$ cat src/rtl/register_serializer.sv
// Parallel-to-serial framed transmitter: START(0), WIDTH data bits, optional parity, STOP(1).
// Define SERIALIZER_PARITY_EN to insert an even-parity bit between DATA and STOP.
module register_serializer #(
  parameter int WIDTH        = 8,
  parameter int CLKS_PER_BIT = 4,
  parameter bit MSB_FIRST    = 1'b0
) (
  input  logic             clock,
  input  logic             reset_n,
  input  logic [WIDTH-1:0] Data_in,
  input  logic             load,
  output logic             ready,
  output logic             busy,
  output logic             serial_out,
  output logic             done
);

  localparam int CW = (CLKS_PER_BIT > 1) ? $clog2(CLKS_PER_BIT) : 1;
  localparam int BW = $clog2(WIDTH + 1);
  localparam logic [CW-1:0] BAUD_MAX = CW'(CLKS_PER_BIT - 1);
  localparam logic [BW-1:0] BIT_LAST = BW'(WIDTH - 1);

`ifdef SERIALIZER_PARITY_EN
  typedef enum logic [2:0] {S_IDLE, S_START, S_DATA, S_PARITY, S_STOP} state_t;
`else
  typedef enum logic [2:0] {S_IDLE, S_START, S_DATA, S_STOP} state_t;
`endif

  state_t           r_state, w_state_nx;
  logic [WIDTH-1:0] r_shift, w_shift_nx, w_shifted;
  logic [BW-1:0]    r_bit_cnt, w_bit_nx;
  logic [CW-1:0]    r_baud_cnt, w_baud_nx;
  logic             r_serial, r_ready, r_busy, r_done;
  logic             w_serial_nx, w_done_nx;
  logic             w_baud_last, w_cur_bit, w_next_bit;
`ifdef SERIALIZER_PARITY_EN
  logic             r_parity, w_parity_nx;
`endif

  assign w_baud_last = (r_baud_cnt == BAUD_MAX);
  assign w_shifted   = MSB_FIRST ? (r_shift << 1) : (r_shift >> 1);
  assign w_cur_bit   = MSB_FIRST ? r_shift[WIDTH-1]   : r_shift[0];
  assign w_next_bit  = MSB_FIRST ? w_shifted[WIDTH-1] : w_shifted[0];

  // Outputs are registered from the next-state decode so they line up with the
  // state they describe, with no combinational path from the inputs.
  always_comb begin
    w_state_nx  = r_state;
    w_shift_nx  = r_shift;
    w_bit_nx    = r_bit_cnt;
    w_baud_nx   = r_baud_cnt;
    w_serial_nx = 1'b1;
    w_done_nx   = 1'b0;
`ifdef SERIALIZER_PARITY_EN
    w_parity_nx = r_parity;
`endif
    case (r_state)
      S_IDLE: begin
        if (load) begin
          w_state_nx  = S_START;
          w_shift_nx  = Data_in;
          w_bit_nx    = '0;
          w_baud_nx   = '0;
          w_serial_nx = 1'b0;
`ifdef SERIALIZER_PARITY_EN
          w_parity_nx = ^Data_in;
`endif
        end
      end
      S_START: begin
        w_serial_nx = 1'b0;
        if (w_baud_last) begin
          w_baud_nx   = '0;
          w_state_nx  = S_DATA;
          w_serial_nx = w_cur_bit;
        end else begin
          w_baud_nx = r_baud_cnt + 1'b1;
        end
      end
      S_DATA: begin
        w_serial_nx = w_cur_bit;
        if (w_baud_last) begin
          w_baud_nx = '0;
          if (r_bit_cnt == BIT_LAST) begin
            w_bit_nx = '0;
`ifdef SERIALIZER_PARITY_EN
            w_state_nx  = S_PARITY;
            w_serial_nx = r_parity;
`else
            w_state_nx  = S_STOP;
            w_serial_nx = 1'b1;
`endif
          end else begin
            w_shift_nx  = w_shifted;
            w_bit_nx    = r_bit_cnt + 1'b1;
            w_serial_nx = w_next_bit;
          end
        end else begin
          w_baud_nx = r_baud_cnt + 1'b1;
        end
      end
`ifdef SERIALIZER_PARITY_EN
      S_PARITY: begin
        w_serial_nx = r_parity;
        if (w_baud_last) begin
          w_baud_nx   = '0;
          w_state_nx  = S_STOP;
          w_serial_nx = 1'b1;
        end else begin
          w_baud_nx = r_baud_cnt + 1'b1;
        end
      end
`endif
      S_STOP: begin
        if (w_baud_last) begin
          w_baud_nx  = '0;
          w_state_nx = S_IDLE;
          w_done_nx  = 1'b1;
        end else begin
          w_baud_nx = r_baud_cnt + 1'b1;
        end
      end
      default: w_state_nx = S_IDLE;
    endcase
  end

  always_ff @(posedge clock or negedge reset_n) begin
    if (!reset_n) begin
      r_state    <= S_IDLE;
      r_shift    <= '0;
      r_bit_cnt  <= '0;
      r_baud_cnt <= '0;
      r_serial   <= 1'b1;
      r_ready    <= 1'b1;
      r_busy     <= 1'b0;
      r_done     <= 1'b0;
`ifdef SERIALIZER_PARITY_EN
      r_parity   <= 1'b0;
`endif
    end else begin
      r_state    <= w_state_nx;
      r_shift    <= w_shift_nx;
      r_bit_cnt  <= w_bit_nx;
      r_baud_cnt <= w_baud_nx;
      r_serial   <= w_serial_nx;
      r_ready    <= (w_state_nx == S_IDLE);
      r_busy     <= (w_state_nx != S_IDLE);
      r_done     <= w_done_nx;
`ifdef SERIALIZER_PARITY_EN
      r_parity   <= w_parity_nx;
`endif
    end
  end

  assign serial_out = r_serial;
  assign ready      = r_ready;
  assign busy       = r_busy;
  assign done       = r_done;

endmodule

$ cat config.mk
export PLATFORM = ihp-sg13g2
export DESIGN_NAME = register_serializer
export DESIGN_NICKNAME = d
export VERILOG_FILES = /design/src/rtl/register_serializer.sv
export SDC_FILE = /design/constraint.sdc
export NUM_CORES = 1
export LEC_CHECK = 0
export BUFFER_PORTS_ARGS = -buffer_cell sg13g2_buf_2
export CORE_MARGIN = 22
export CORE_UTILIZATION = 35
export CTS_CLUSTER_SIZE = 7
export DETAILED_ROUTE_END_ITERATION = 10
export GPL_ROUTABILITY_DRIVEN = 0
export GPL_TIMING_DRIVEN = 0
export PLACE_DENSITY = 0.53
export SYNTH_ARGS = -nofsm -noshare
export SYNTH_HDL_FRONTEND = slang
export SYNTH_SLANG_ARGS = --single-unit
$ cat constraint.sdc
create_clock -name clock -period 1.4 [get_ports clock]
set_input_delay 0.42 -clock clock [delete_from_list [all_inputs] [get_ports clock]]
set_output_delay 0.42 -clock clock [all_outputs]
set_load 0.05 [all_outputs]
; After elaboration in Yosys (flattened, before gate mapping)
; Cells that the tools add are included.
[word_totals]
ff_bits = 21
input_bits = 11
output_inout_bits = 4
elab_cells = 51
[op_classes]
addsub = 2
n_eq_ne = 8
muxes = 24
reduce_logical = 9
[op_table]
columns = operator, n
row1 = 8-bit two-way mux, 3
row2 = 8-bit case mux with 2 select lines, 1
row3 = 3-bit two-way mux, 5
row4 = 4-bit two-way mux, 3
row5 = 3-bit case mux with 4 select lines, 1
row6 = 4-bit case mux with 2 select lines, 1
row7 = "3-bit by 2-bit equality test with 1-bit output, second input constant", 2
row8 = 3-bit zero test, 2
row9 = 1-bit two-way mux, 6
row10 = "2-bit != test, second input constant", 3
row11 = "4-bit by 1-bit adder with 4-bit output, second input constant", 1
row12 = "4-bit by 3-bit equality test with 1-bit output, second input constant", 1
row13 = 2-bit two-way mux, 2
row14 = 2-bit case mux with 2 select lines, 1
row15 = 4-bit AND reduction, 1
row16 = 2-bit nonzero test, 2
row17 = "3-bit by 1-bit equality test with 1-bit output, second input constant", 1
row18 = 1-bit case mux with 3 select lines, 1
row19 = 3-bit AND reduction, 1
row20 = 3-bit nonzero test, 1
row21 = 3-bit OR reduction, 1
row22 = "2-bit by 1-bit adder with 2-bit output, second input constant", 1
row23 = "2-bit equality test, second input constant", 1
row24 = 2-bit AND reduction, 1

; Depth between registers and ports, before layout
; Gate-level depths: netlist of run 1.
[depth]
ltp_word = 5
depth_mapped = 6
ltp_nobuf = 4

; Least setup slack after synthesis of run 1
; Ideal clock, no wire load.
[synth_timing]
path_kind = input-to-reg
from = input load
to = register r_shift[0]
setup_time_ns = 0.128
arrival_time_ns = 0.861
required_time_ns = 1.272
path_slack_ns = 0.411
stages = 4
path_buffers = 0
path_cell_list = nand2b_1 > a21oi_1 > o21ai_1 > a22oi_1
[synth_between]
elab_chain_len = 2
[synth_rtl]
columns = item, line_no
row1 = "start, declared", 11  ; input logic load,
row2 = 2-bit != test (no line), -
row3 = 4-bit AND reduction (no line), -
row4 = "end signal, assigned", 142  ; r_shift <= w_shift_nx;
row5 = "end, declared", 30  ; logic [WIDTH-1:0] r_shift, w_shift_nx, w_shifted;
; No other way between the ends.
; A chain may end at the register's enable or synchronous reset.

; Worst setup path after layout of run 1
[layout_timing]
from = register r_state[1]
to = register r_shift[0]
[layout_between]
elab_chain_len = 3
word_cells_on_any_way = 8
classes_between = eq/ne (4) / mux (1) / reduce/logical (3)
[layout_rtl]
columns = item, line_no
row1 = "start, declared", 29  ; state_t r_state, w_state_nx;
row2 = "start signal, assigned", 141  ; r_state <= w_state_nx;
row3 = 3-bit by 2-bit equality test with 1-bit output or 3-bit zero test (tied branches), 57  ; case (r_state)
row4 = 2-bit != test (no line) or 2-bit nonzero test (tied branches), -
row5 = 4-bit AND reduction (no line), -
; Parallel ways exist; a longest one is shown, timed or not.

==> impl_table.tex, run 1 <==
\begin{tabular}{lr}
\hline
Metric & Value \\
\hline
\multicolumn{2}{l}{\textbf{Cells and area}} \\
\quad Post-route standard cell area excluding fillers & 0.00204 sq mm \\
\quad Non-filler instance count after layout & 134 \\
\quad ANT cells & 0 \\
\quad Multi-input gate area & 673 sq um \\
\quad Share of layout cells above drive strength 1 & 18.7\% \\
\quad Post-layout net count & 147 \\
\quad Synth-to-layout area growth & 14.6\% \\
\quad Finished Core Util & 42.1\% \\
\quad Fillcell total & 306 \\
\quad Flip-flop and latch area & approximately 980 sq um \\
\multicolumn{2}{l}{\textbf{Power and ir drop}} \\
\quad Switching share of power & 13.6\% \\
\quad Switching power of the nets & about 0.00014 W \\
\quad Power density relative to cell area & 507 mW/mm\^{}2 \\
\quad Largest vdd supply drop & approximately 1.5 mV \\
\quad Sequential fraction of design power & 72.4\% \\
\quad Combinational fraction of design power & between 2 and 2.5\% \\
\quad Clock power frac & 25.4\% \\
\quad Internal power & 0.000890 W \\
\quad Sum of internal, switching and leakage power & 0.00103 W \\
\quad Leak & between 150 and 200 nW \\
\multicolumn{2}{l}{\textbf{GRT}} \\
\quad Vias in the first global route & roughly 810 \\
\quad Wire length of the first global-routing pass & between 5 and 6 mm \\
\quad Pin count of the biggest net entering global routing & 9 \\
\quad Total global routing overflow & 0 \\
\quad Number of antenna violations at the first check in global routing & 0 \\
\quad GRT Util Overall & $\sim$3.6\% \\
\multicolumn{2}{l}{\textbf{Synth}} \\
\quad Number of warning messages in the yosys log & 1 \\
\quad Sequential area share after synthesis & between 50 and 60\% \\
\quad Synthesized instance count & 107 \\
\quad Dominant register cell in the synthesized netlist & dfrbpq\_1 \\
\quad Net count after synthesis & 118 \\
\quad Library cell with the highest instance count after synthesis & dfrbpq\_1 \\
\quad Number of distinct library cell variants in the gate-level netlist after synthesis & 21 \\
\quad Area share of the largest cell type after synthesis & between 50\% and 60\% \\
\quad Combined area of all synthesized cells & $\sim$0.0018 sq mm \\
\quad Post-synthesis register bit count & 20 \\
\quad Library cell occupying the most area in the post-synthesis netlist & dfrbpq\_1 \\
\quad Most used standard cells in the synthesized netlist & 20 x dfrbpq\_1, 14 x o21ai\_1, 11 x inv\_1, 11 x nand2b\_1, 9 x a22oi\_1 \\
\quad Top cells by area in the synthesized netlist & dfrbpq\_1 55\%, o21ai\_1 7.2\%, nand2b\_1 5.6\%, a22oi\_1 5.5\%, inv\_1 3.4\% \\
\quad Syn Area/Cell & around 17 sq um \\
\multicolumn{2}{l}{\textbf{Route}} \\
\quad Number of violations reported at the end of detailed-routing iteration 0 & 34 \\
\quad Number of nets with antenna violations after routing & 0 \\
\quad Total length of routed wires & 3.20 mm \\
\quad Avg Vias per Cell & around 5.8 \\
\quad Number of detailed-route iterations in the first pass & 4 \\
\quad Number of vias after detailed routing & 775 \\
\quad Average detailed-routed wire length per instance & 23.8 um \\
\quad DRC violations left & 0 \\
\multicolumn{2}{l}{\textbf{Setup path}} \\
\quad Critical Path RT & 1.46 ns \\
\quad Type of the worst setup path & flop to flop \\
\quad Worst R2R Start & r\_state[1] \\
\quad Capturing instance or port of the critical path & r\_shift[0] \\
\quad Critical Path Sink Type & flop \\
\quad Worst reg-to-reg path cell count & 8 \\
\quad Arrival time worst endpoint & between 1 and 1.5 ns \\
\quad Minimum setup slack among reg-to-reg paths & roughly 0.16 ns \\
\quad CP startpoint kind & flop \\
\quad Worst Path Max Fanout & 8 \\
\quad Critical register-to-register path endpoint & r\_shift[0] \\
\quad Crit. Startpoint & r\_state[1] \\
\multicolumn{2}{l}{\textbf{STA}} \\
\quad Max Clk Rate & slightly above 800 MHz \\
\quad Number of max-fanout violations in the final report & 0 \\
\quad Worst Max-Slew Pin Slew & 0.389 ns \\
\quad Total negative slack & 0 ns \\
\quad Max-slew violation count & 0 \\
\quad Fin. Hold Viols & 0 \\
\quad Minimum clock period & 1.24 ns \\
\quad Fin crit share & 88.5\% \\
\quad RSZ-0062 raised after global routing & false \\
\quad Number of failing setup endpoints in the final timing report & 0 \\
\quad Setup clock skew after layout & 0.00131 ns \\
\quad Relative max-transition margin & around 84\% \\
\multicolumn{2}{l}{\textbf{Clock tree}} \\
\quad Clock slew seen by the registers of the worst setup and hold paths & about 0.040 ns \\
\quad CTS max path bufs & 2 \\
\quad CTS tree & built \\
\quad Hold-fix buffers at CTS & 0 \\
\quad Clock root buffer master & buf\_4 \\
\quad CTS H-tree lvls & 2 \\
\quad TritonCTS Buffers & 5 \\
\quad Later-pin clock latency in the skew report & 0.19 ns \\
\quad Setup Fix Bufs, Post-CTS & 1 \\
\quad Cells resized by post-CTS repair & 0 \\
\quad Count of clock tree sinks & 20 \\
\multicolumn{2}{l}{\textbf{Worst hold path}} \\
\quad Class of the tightest hold or removal check & flop to flop \\
\multicolumn{2}{l}{\textbf{Placed design}} \\
\quad Estimated wirelength of the detail-placed design & approximately 2.4 mm \\
\quad Area post-placement & 0.00195 sq mm \\
\quad Buffers on Ports & 14 \\
\quad Number of cells after detailed placement & roughly 130 \\
\multicolumn{2}{l}{\textbf{Floorplanning}} \\
\quad Horizontal die dimension & 115 um \\
\quad TAP cells & 0 \\
\quad Number of rows created at floorplan & 18 \\
\quad Die H & 115 um \\
\quad Placeable core region & 0.00483 sq mm \\
\quad Starting Density & 36.7\% \\
\quad Number of I/O pins & 15 \\
\quad Floorplan die area & 0.0133 sq mm \\
\multicolumn{2}{l}{\textbf{Outcome}} \\
\quad Run status & completed \\
\multicolumn{2}{l}{\textbf{Job}} \\
\quad MaxCap Viol Count & 0 \\
\hline
\end{tabular}
## cell usage in the layout (no fill, tap or decap), types with 2 or more instances in the layout
cell type,instances
xnor2_1,2
buf_4,6
nand2_1,7
and2_1,4
buf_1,8
o21ai_1,14
inv_1,11
a22oi_1,9
nand3_1,4
buf_2,17
a21o_1,3
nand3b_1,2
nand2b_1,11
nor3_1,3
a21oi_1,2
dfrbpq_1,20
nor2_1,7
## state kept, by name (all words and copies together), names as in the netlist
signal,count
r_state,2
serial_out,1
busy,1
r_bit_cnt,4
ready,1
r_baud_cnt,2
done,1
r_shift,8
## power by group through the flow
stage / Combinational [W] / Clock [W] / Sequential, W
after floorplan: 0.00000471 / 0 / 0.000756
after global placement: 0.0000214 / 0 / 0.000755
after detailed placement: 0.0000237 / 0 / 0.000755
after CTS: 0.0000238 / 0.000270 / 0.000746
after global routing: 0.0000252 / 0.000296 / 0.000745
final: 0.0000232 / 0.000262 / 0.000746
## final cells by class
cell class	count	share of cell area [%]
multi-input combinational	71	33.1
timing repair buffer	22	9.18
clock buffer	5	3.57
sequential	20	48.1
inverter	11	2.94
buffer	5	3.12
## worst min path at each step
stage | from | end | slack (ns) | depth (start not counted)
final | r_shift[3] | r_shift[3] | 0.30 | 2
after global routing | r_shift[3] | r_shift[3] | 0.31 | 2
after CTS | r_shift[5] | r_shift[5] | 0.30 | 2
after detailed placement | r_shift[5] | r_shift[5] | 0.29 | 2
after global placement | r_bit_cnt[3] | r_bit_cnt[3] | 0.28 | 2
after floorplan | r_bit_cnt[3] | r_bit_cnt[3] | 0.27 | 2
## kinds of logic (layout without fill, tap and decap cells)
logic type | after synthesis | count (layout) | synth area share (%)
flip-flops | 20 | 20 | 55.2
AND/OR/NAND/NOR | 40 | 40 | 19.6
XOR/XNOR | 2 | 2 | 1.63
buffers and inverters | 16 | 43 | 6.95
AO/OA/AOI/OAI | 29 | 29 | 16.6
## critical path, stage by stage, from the launching register on
cell and delay, ns:
dfrbpq_1 0.20, buf_8 0.08, buf_1 0.16, nand2b_1 0.09, buf_4 0.09, buf_1 0.14, o21ai_1 0.12, buf_2 0.14
a22oi_1 0.09
## layer usage
metal | wire length [um] | vias up | global-route usage (%) | part of all wire [%]
Metal3 | 1370 | 4 | 5.48 | 43
Metal2 | 1810 | 342 | 9.33 | 57
Metal5 | 0 | - | 0 | 0
Metal4 | 20 | 0 | 0 | 0.63
Metal1 | - | 429 | - | -
## through the flow
stage | setup slack, ns | hold WS [ns]
after floorplan | 0.411 | 0.272
after global placement | 0.126 | 0.285
after detailed placement | -0.0121 | 0.290
after CTS | 0.150 | 0.303
after global routing | 0.0483 | 0.314
final | 0.161 | 0.301
No activity file was read; power rests on OpenSTA's default activity.
==> run 2, diff against run 1 <==
==> constraint.sdc (replaced) <==
create_clock -name clock -period 1.3 [get_ports clock]
set_input_delay 0.39 -clock clock [delete_from_list [all_inputs] [get_ports clock]]
set_output_delay 0.39 -clock clock [all_outputs]
set_load 0.05 [all_outputs]
==> impl_table.tex, run 2 (same netlist as run 1, synthesis figures left out) <==
\begin{tabular}{lr}
\hline
Metric & Value \\
\hline
\multicolumn{2}{l}{\textbf{Setup path}} \\
\quad Number of cells on the critical path & 8 \\
\quad Critical path's top delay family & buffers and inverters \\
\quad Minimum setup slack among reg-to-reg paths & 0.12 ns \\
\quad Worst Path Max Fanout & 8 \\
\quad WP buf/inv & 5 \\
\quad Cell-by-cell listing of the critical path & buf\_8 > buf\_2 > nand2b\_1 > buf\_4 > buf\_1 > o21ai\_1 > buf\_2 > a22oi\_1 \\
\quad Critical register-to-register path endpoint & r\_shift[0] \\
\quad Arrival time worst endpoint & 1.24 ns \\
\quad Type of the worst setup path & flop to flop \\
\quad Slowest cell on the critical path & dfrbpq\_1 \\
\quad Worst reg-to-reg path cell count & 8 \\
\quad Critical Path Sink Type & flop \\
\quad Worst path max stage delay & 0.20 ns \\
\quad CP startpoint kind & flop \\
\quad Worst R2R Start & r\_state[1] \\
\quad Most frequent cell on the critical path & buf\_2 \\
\quad Critical Path RT & 1.36 ns \\
\multicolumn{2}{l}{\textbf{Route}} \\
\quad DRC violations left & 0 \\
\quad Total length of routed wires & 3.20 mm \\
\quad Number of violations reported at the end of detailed-routing iteration 0 & 46 \\
\quad Number of detailed-route iterations in the first pass & 4 \\
\quad Avg Vias per Cell & 5.72 \\
\quad Number of vias after detailed routing & a little under 800 \\
\quad Average detailed-routed wire length per instance & 23.5 um \\
\quad Number of nets with antenna violations after routing & 0 \\
\multicolumn{2}{l}{\textbf{STA}} \\
\quad Total negative slack & 0 ns \\
\quad Setup clock skew after layout & 0.00116 ns \\
\quad Fin. Hold Viols & 0 \\
\quad Max-slew violation count & 0 \\
\quad Number of failing setup endpoints in the final timing report & 0 \\
\quad Max Clk Rate & 850 MHz \\
\quad Relative max-transition margin & 91.0\% \\
\quad Worst Max-Slew Pin Slew & between 0.2 and 0.25 ns \\
\quad Minimum clock period & between 1 and 1.5 ns \\
\quad Fin crit share & 90.5\% \\
\quad Number of max-fanout violations in the final report & 0 \\
\quad RSZ-0062 raised after global routing & false \\
\multicolumn{2}{l}{\textbf{Placed design}} \\
\quad Area post-placement & between 0.0015 and 0.002 sq mm \\
\quad Buffers on Ports & 14 \\
\quad Estimated wirelength of the detail-placed design & $\sim$2.4 mm \\
\multicolumn{2}{l}{\textbf{Floorplanning}} \\
\quad Die H & 115 um \\
\quad Number of rows created at floorplan & 18 \\
\quad Starting Density & 36.7\% \\
\quad Number of I/O pins & 15 \\
\quad TAP cells & 0 \\
\quad Horizontal die dimension & 115 um \\
\quad Placeable core region & between 0.004 and 0.005 sq mm \\
\quad Floorplan die area & 0.0133 sq mm \\
\multicolumn{2}{l}{\textbf{Power and ir drop}} \\
\quad Switching share of power & 13.8\% \\
\quad Internal power & 0.000959 W \\
\quad Clock power frac & 25.5\% \\
\quad Combinational fraction of design power & 2.3\% \\
\quad Power density relative to cell area & between 500 and 600 mW/mm\^{}2 \\
\quad Sum of internal, switching and leakage power & 0.00111 W \\
\quad Leak & 181 nW \\
\quad Switching power of the nets & 0.000153 W \\
\quad Sequential fraction of design power & 72.2\% \\
\quad Largest vdd supply drop & 1.65 mV \\
\multicolumn{2}{l}{\textbf{Clock tree}} \\
\quad Count of clock tree sinks & 20 \\
\quad Hold-fix buffers at CTS & 0 \\
\quad TritonCTS Buffers & 5 \\
\quad CTS H-tree lvls & 2 \\
\quad CTS max path bufs & 2 \\
\quad CTS tree & built \\
\quad Later-pin clock latency in the skew report & 0.19 ns \\
\quad Clock root buffer master & buf\_4 \\
\quad Clock slew seen by the registers of the worst setup and hold paths & 0.04 ns \\
\multicolumn{2}{l}{\textbf{Worst hold path}} \\
\quad Hold-critical path depth & 2 \\
\quad End point of the most critical hold path & r\_shift[2] \\
\quad Class of the tightest hold or removal check & flop to flop \\
\quad Start point of the worst hold path & r\_shift[2] \\
\multicolumn{2}{l}{\textbf{Cells and area}} \\
\quad ANT cells & 0 \\
\quad Synth-to-layout area growth & 16.2\% \\
\quad Post-layout net count & 149 \\
\quad Multi-input gate area & 679 sq um \\
\quad Fillcell total & 304 \\
\quad Share of layout cells above drive strength 1 & 20.6\% \\
\quad Flip-flop count of the largest register, all copies and words added & 8 \\
\quad Leading cell type in the layout, fill and taps excluded & dfrbpq\_1 \\
\quad Post-route standard cell area excluding fillers & 0.00206 sq mm \\
\quad Top register by number of flip-flops & r\_shift \\
\quad Registers with the most flip-flops & r\_shift x8, r\_bit\_cnt x4 \\
\quad Commonest non-fill, non-tap cells in the layout & 20 x dfrbpq\_1, 18 x buf\_2, 14 x o21ai\_1, 11 x inv\_1, 11 x nand2b\_1 \\
\quad Flip-flop and latch area & 980 sq um \\
\multicolumn{2}{l}{\textbf{GRT}} \\
\quad Vias in the first global route & 814 \\
\quad Number of antenna violations at the first check in global routing & 0 \\
\quad GRT Util Overall & 3.58\% \\
\quad Total global routing overflow & 0 \\
\quad Pin count of the biggest net entering global routing & 9 \\
\quad Wire length of the first global-routing pass & between 5 and 6 mm \\
\multicolumn{2}{l}{\textbf{Job}} \\
\quad MaxCap Viol Count & 0 \\
\multicolumn{2}{l}{\textbf{Outcome}} \\
\quad Run status & completed \\
\hline
\end{tabular}
run 2: cell count changes in the layout (fill, tap and decap cells not counted), sizes merged:
cell / before / now
buf: 32 / 34
run 2: power by group through the flow:
stage / logic (W) / registers [W] / clock network [W]
after floorplan: 0.00000507 / 0.000814 / 0
after global placement: 0.0000231 / 0.000813 / 0
after detailed placement: 0.0000255 / 0.000813 / 0
after CTS: 0.0000256 / 0.000803 / 0.000291
after global routing: 0.0000272 / 0.000802 / 0.000319
final: 0.0000251 / 0.000804 / 0.000284
run 2: timing repair:
| item | CTS | global route |
|---|---|---|
| setup endpoints to repair | 7 | 8 |
| setup buffers | 1 | 2 |
| pin swaps | 1 | 0 |
| gates resized for setup | 0 | 2 |
run 2: how the worst max path moves through the flow:
| stage | slack (ns) | startpoint | end |
|---|---|---|---|
| finish | 0.12 | r_state[1] | r_shift[0] |
| global route | 0.04 | r_state[1] | r_shift[6] |
| CTS | 0.05 | r_state[1] | r_shift[0] |
| detailed placement | -0.11 | r_state[1] | r_shift[6] |
| global placement | 0.06 | load | r_shift[6] |
| floorplan | 0.34 | load | r_shift[0] |
run 2: stage by stage:
step / std cells / utilization [%] / setup WS (ns) / hold WS, ns
CTS: 134 / 42.1 / 0.0497 / 0.303
global route: 136 / 42.7 / 0.0413 / 0.314
detailed placement: 128 / 40.4 / -0.112 / 0.290
floorplan: 107 / - / 0.341 / 0.272
global placement: 121 / 39.4 / 0.0563 / 0.285
finish: 136 / 42.7 / 0.123 / 0.301
run 2: layout make-up:
class	count	area share [%]
flip-flops and latches	20	47.5
multi-input cells	71	32.9
repair buffers	24	10.2
plain buffers	5	3.08
clock buffers	5	3.51
inverters	11	2.90
run 2: layer usage:
| metal | GRT usage [%] | wire [um] | up-vias |
|---|---|---|---|
| Metal1 | - | - | 433 |
| Metal2 | 9.33 | 1790 | 339 |
| Metal3 | 5.48 | 1390 | 6 |
| Metal4 | 0 | 25 | 0 |
| Metal5 | 0 | 0 | - |
run 2: worst min-delay path, delay by kind of cell (launching register included):
kind,cells,cell delay (ns)
buf+inv,1,0.03
flops,1,0.18
compound gates,1,0.05
==> run 3, diff against run 2 <==
--- a/config.mk
+++ b/config.mk
@@ -6,13 +6,15 @@
 export NUM_CORES = 1
 export LEC_CHECK = 0
 export BUFFER_PORTS_ARGS = -buffer_cell sg13g2_buf_2
+export CELL_PAD_IN_SITES_DETAIL_PLACEMENT = 0
+export CELL_PAD_IN_SITES_GLOBAL_PLACEMENT = 2
 export CORE_MARGIN = 22
 export CORE_UTILIZATION = 35
 export CTS_CLUSTER_SIZE = 7
 export DETAILED_ROUTE_END_ITERATION = 10
 export GPL_ROUTABILITY_DRIVEN = 0
 export GPL_TIMING_DRIVEN = 0
-export PLACE_DENSITY = 0.53
+export PLACE_DENSITY = 0.75
 export SYNTH_ARGS = -nofsm -noshare
 export SYNTH_HDL_FRONTEND = slang
 export SYNTH_SLANG_ARGS = --single-unit
==> impl_table.tex, run 3 (same netlist as run 1, synthesis figures left out) <==
\begin{tabular}{lr}
\hline
Metric & Value \\
\hline
\multicolumn{2}{l}{\textbf{Outcome}} \\
\quad Run status & completed \\
\multicolumn{2}{l}{\textbf{Setup path}} \\
\quad Worst reg-to-reg path cell count & 8 \\
\quad Worst R2R Start & r\_state[1] \\
\quad Critical register-to-register path endpoint & r\_shift[0] \\
\quad Arrival time worst endpoint & 1.24 ns \\
\quad Critical Path Sink Type & flop \\
\quad Type of the worst setup path & flop to flop \\
\quad Minimum setup slack among reg-to-reg paths & 0.12 ns \\
\quad Worst Path Max Fanout & 8 \\
\quad Critical Path RT & 1.36 ns \\
\quad CP startpoint kind & flop \\
\multicolumn{2}{l}{\textbf{Cells and area}} \\
\quad Share of layout cells above drive strength 1 & 20.7\% \\
\quad Top register by number of flip-flops & r\_shift \\
\quad Leading cell type in the layout, fill and taps excluded & dfrbpq\_1 \\
\quad Fillcell total & 314 \\
\quad Post-layout net count & 148 \\
\quad ANT cells & 0 \\
\quad Commonest non-fill, non-tap cells in the layout & 20 x dfrbpq\_1, 19 x buf\_2, 14 x o21ai\_1, 11 x inv\_1, 11 x nand2b\_1 \\
\quad Registers with the most flip-flops & r\_shift x8, r\_bit\_cnt x4 \\
\quad Flip-flop and latch area & around 980 sq um \\
\quad Finished Core Util & a little over two fifths \\
\quad Flip-flop count of the largest register, all copies and words added & 8 \\
\quad Multi-input gate area & 679 sq um \\
\quad Non-filler instance count after layout & 135 \\
\quad Synth-to-layout area growth & 15.5\% \\
\multicolumn{2}{l}{\textbf{Route}} \\
\quad Total length of routed wires & 3.32 mm \\
\quad Number of detailed-route iterations in the first pass & 4 \\
\quad Number of nets with antenna violations after routing & 0 \\
\quad Number of violations reported at the end of detailed-routing iteration 0 & 50 \\
\quad Average detailed-routed wire length per instance & 24.6 um \\
\quad DRC violations left & 0 \\
\quad Avg Vias per Cell & 5.84 \\
\quad Number of vias after detailed routing & around 790 \\
\multicolumn{2}{l}{\textbf{Clock tree}} \\
\quad CTS H-tree lvls & 2 \\
\quad Clock slew seen by the registers of the worst setup and hold paths & 0.04 ns \\
\quad CTS tree & built \\
\quad Count of clock tree sinks & 20 \\
\quad Clock root buffer master & buf\_4 \\
\quad Later-pin clock latency in the skew report & 0.19 ns \\
\quad CTS max path bufs & 2 \\
\quad TritonCTS Buffers & 5 \\
\multicolumn{2}{l}{\textbf{Job}} \\
\quad MaxCap Viol Count & 0 \\
\multicolumn{2}{l}{\textbf{STA}} \\
\quad Number of max-fanout violations in the final report & 0 \\
\quad Hold slack & 0.307 ns \\
\quad RSZ-0062 raised after global routing & false \\
\quad Minimum clock period & 1.18 ns \\
\quad Number of failing setup endpoints in the final timing report & 0 \\
\quad Total negative slack & 0 ns \\
\quad Max-slew violation count & 0 \\
\quad Fin crit share & 90.9\% \\
\quad Max Clk Rate & 846 MHz \\
\quad Fin. Hold Viols & 0 \\
\quad Setup clock skew after layout & 0.00667 ns \\
\quad Worst Max-Slew Pin Slew & 0.388 ns \\
\quad Relative max-transition margin & 84.5\% \\
\multicolumn{2}{l}{\textbf{GRT}} \\
\quad Vias in the first global route & 821 \\
\quad GRT Util Overall & roughly 3.7\% \\
\quad Number of antenna violations at the first check in global routing & 0 \\
\quad Total global routing overflow & 0 \\
\quad Wire length of the first global-routing pass & 5.31 mm \\
\quad Pin count of the biggest net entering global routing & 9 \\
\multicolumn{2}{l}{\textbf{Worst hold path}} \\
\quad Hold-critical path depth & 2 \\
\quad Start point of the worst hold path & r\_shift[5] \\
\quad Class of the tightest hold or removal check & flop to flop \\
\quad End point of the most critical hold path & r\_shift[5] \\
\multicolumn{2}{l}{\textbf{Power and ir drop}} \\
\quad Largest vdd supply drop & approximately 2.8 mV \\
\quad Leak & approximately 180 nW \\
\quad Power density relative to cell area & 540 mW/mm\^{}2 \\
\multicolumn{2}{l}{\textbf{Placed design}} \\
\quad Estimated wirelength of the detail-placed design & 2.40 mm \\
\quad Buffers on Ports & 14 \\
\quad Number of cells after detailed placement & 128 \\
\multicolumn{2}{l}{\textbf{Floorplanning}} \\
\quad Number of rows created at floorplan & 18 \\
\quad Placeable core region & 0.00483 sq mm \\
\quad TAP cells & 0 \\
\quad Starting Density & 36.7\% \\
\quad Horizontal die dimension & 115 um \\
\quad Number of I/O pins & 15 \\
\quad Floorplan die area & around 0.013 sq mm \\
\quad Die H & between 100 and 150 um \\
\hline
\end{tabular}
[run 3: worst max path at each step]
stage	from	end	slack [ns]	depth (start not counted)
global placement	load	r_shift[6]	0.03	5
detailed placement	r_state[1]	r_shift[6]	-0.14	7
CTS	r_state[0]	r_shift[7]	0.03	7
finish	r_state[1]	r_shift[0]	0.12	8
global route	r_state[1]	r_shift[6]	0.01	8
floorplan	load	r_shift[0]	0.34	4
[run 3: worst max-delay path, stage by stage, from the launching register on]
cell and delay, ns:
dfrbpq_1 0.20, buf_8 0.08, buf_2 0.12, nand2b_1 0.07
buf_4 0.08, buf_1 0.15, o21ai_1 0.15, buf_2 0.13
a22oi_1 0.07
[run 3: final cells by class]
class	count	area share, %
sequential	20	47.7
multi-input combinational	71	33.1
timing repair buffer	23	9.64
clock buffer	5	3.54
buffer	5	3.09
inverter	11	2.92
[run 3: per-stage QoR]
stage	cell area [sq um]	setup slack, ns	power [W]
2_1_floorplan	1780	0.341	0.000819
3_3_place_gp	1900	0.0288	0.000836
3_5_place_dp	1950	-0.141	0.000839
4_1_cts	2040	0.0273	0.00112
5_1_grt	2050	0.0117	0.00115
6_report	2050	0.118	0.00111
[run 3: where the power goes]
group / total (W) / switching (W) / internal [W]
clock: 0.000279 / 0.000137 / 0.000141
sequential: 0.000804 / 0 / 0.000804
combinational: 0.0000253 / 0.0000114 / 0.0000139
total: 0.00111 / 0.000149 / 0.000959
[run 3: timing repair]
action | CTS | global route
gates resized for setup | 0 | 2
pin swaps | 1 | 0
setup buffers | 2 | 0
setup endpoints to repair | 7 | 8
hold buffers | 0 | 0
[run 3: layer usage]
metal	global-route usage, %	vias up	routed length (um)	share of wire (%)
Metal5	0	-	0	0
Metal4	0	0	39	1.2
Metal3	5.56	10	1420	43
Metal2	9.68	346	1860	56
Metal1	-	433	-	-
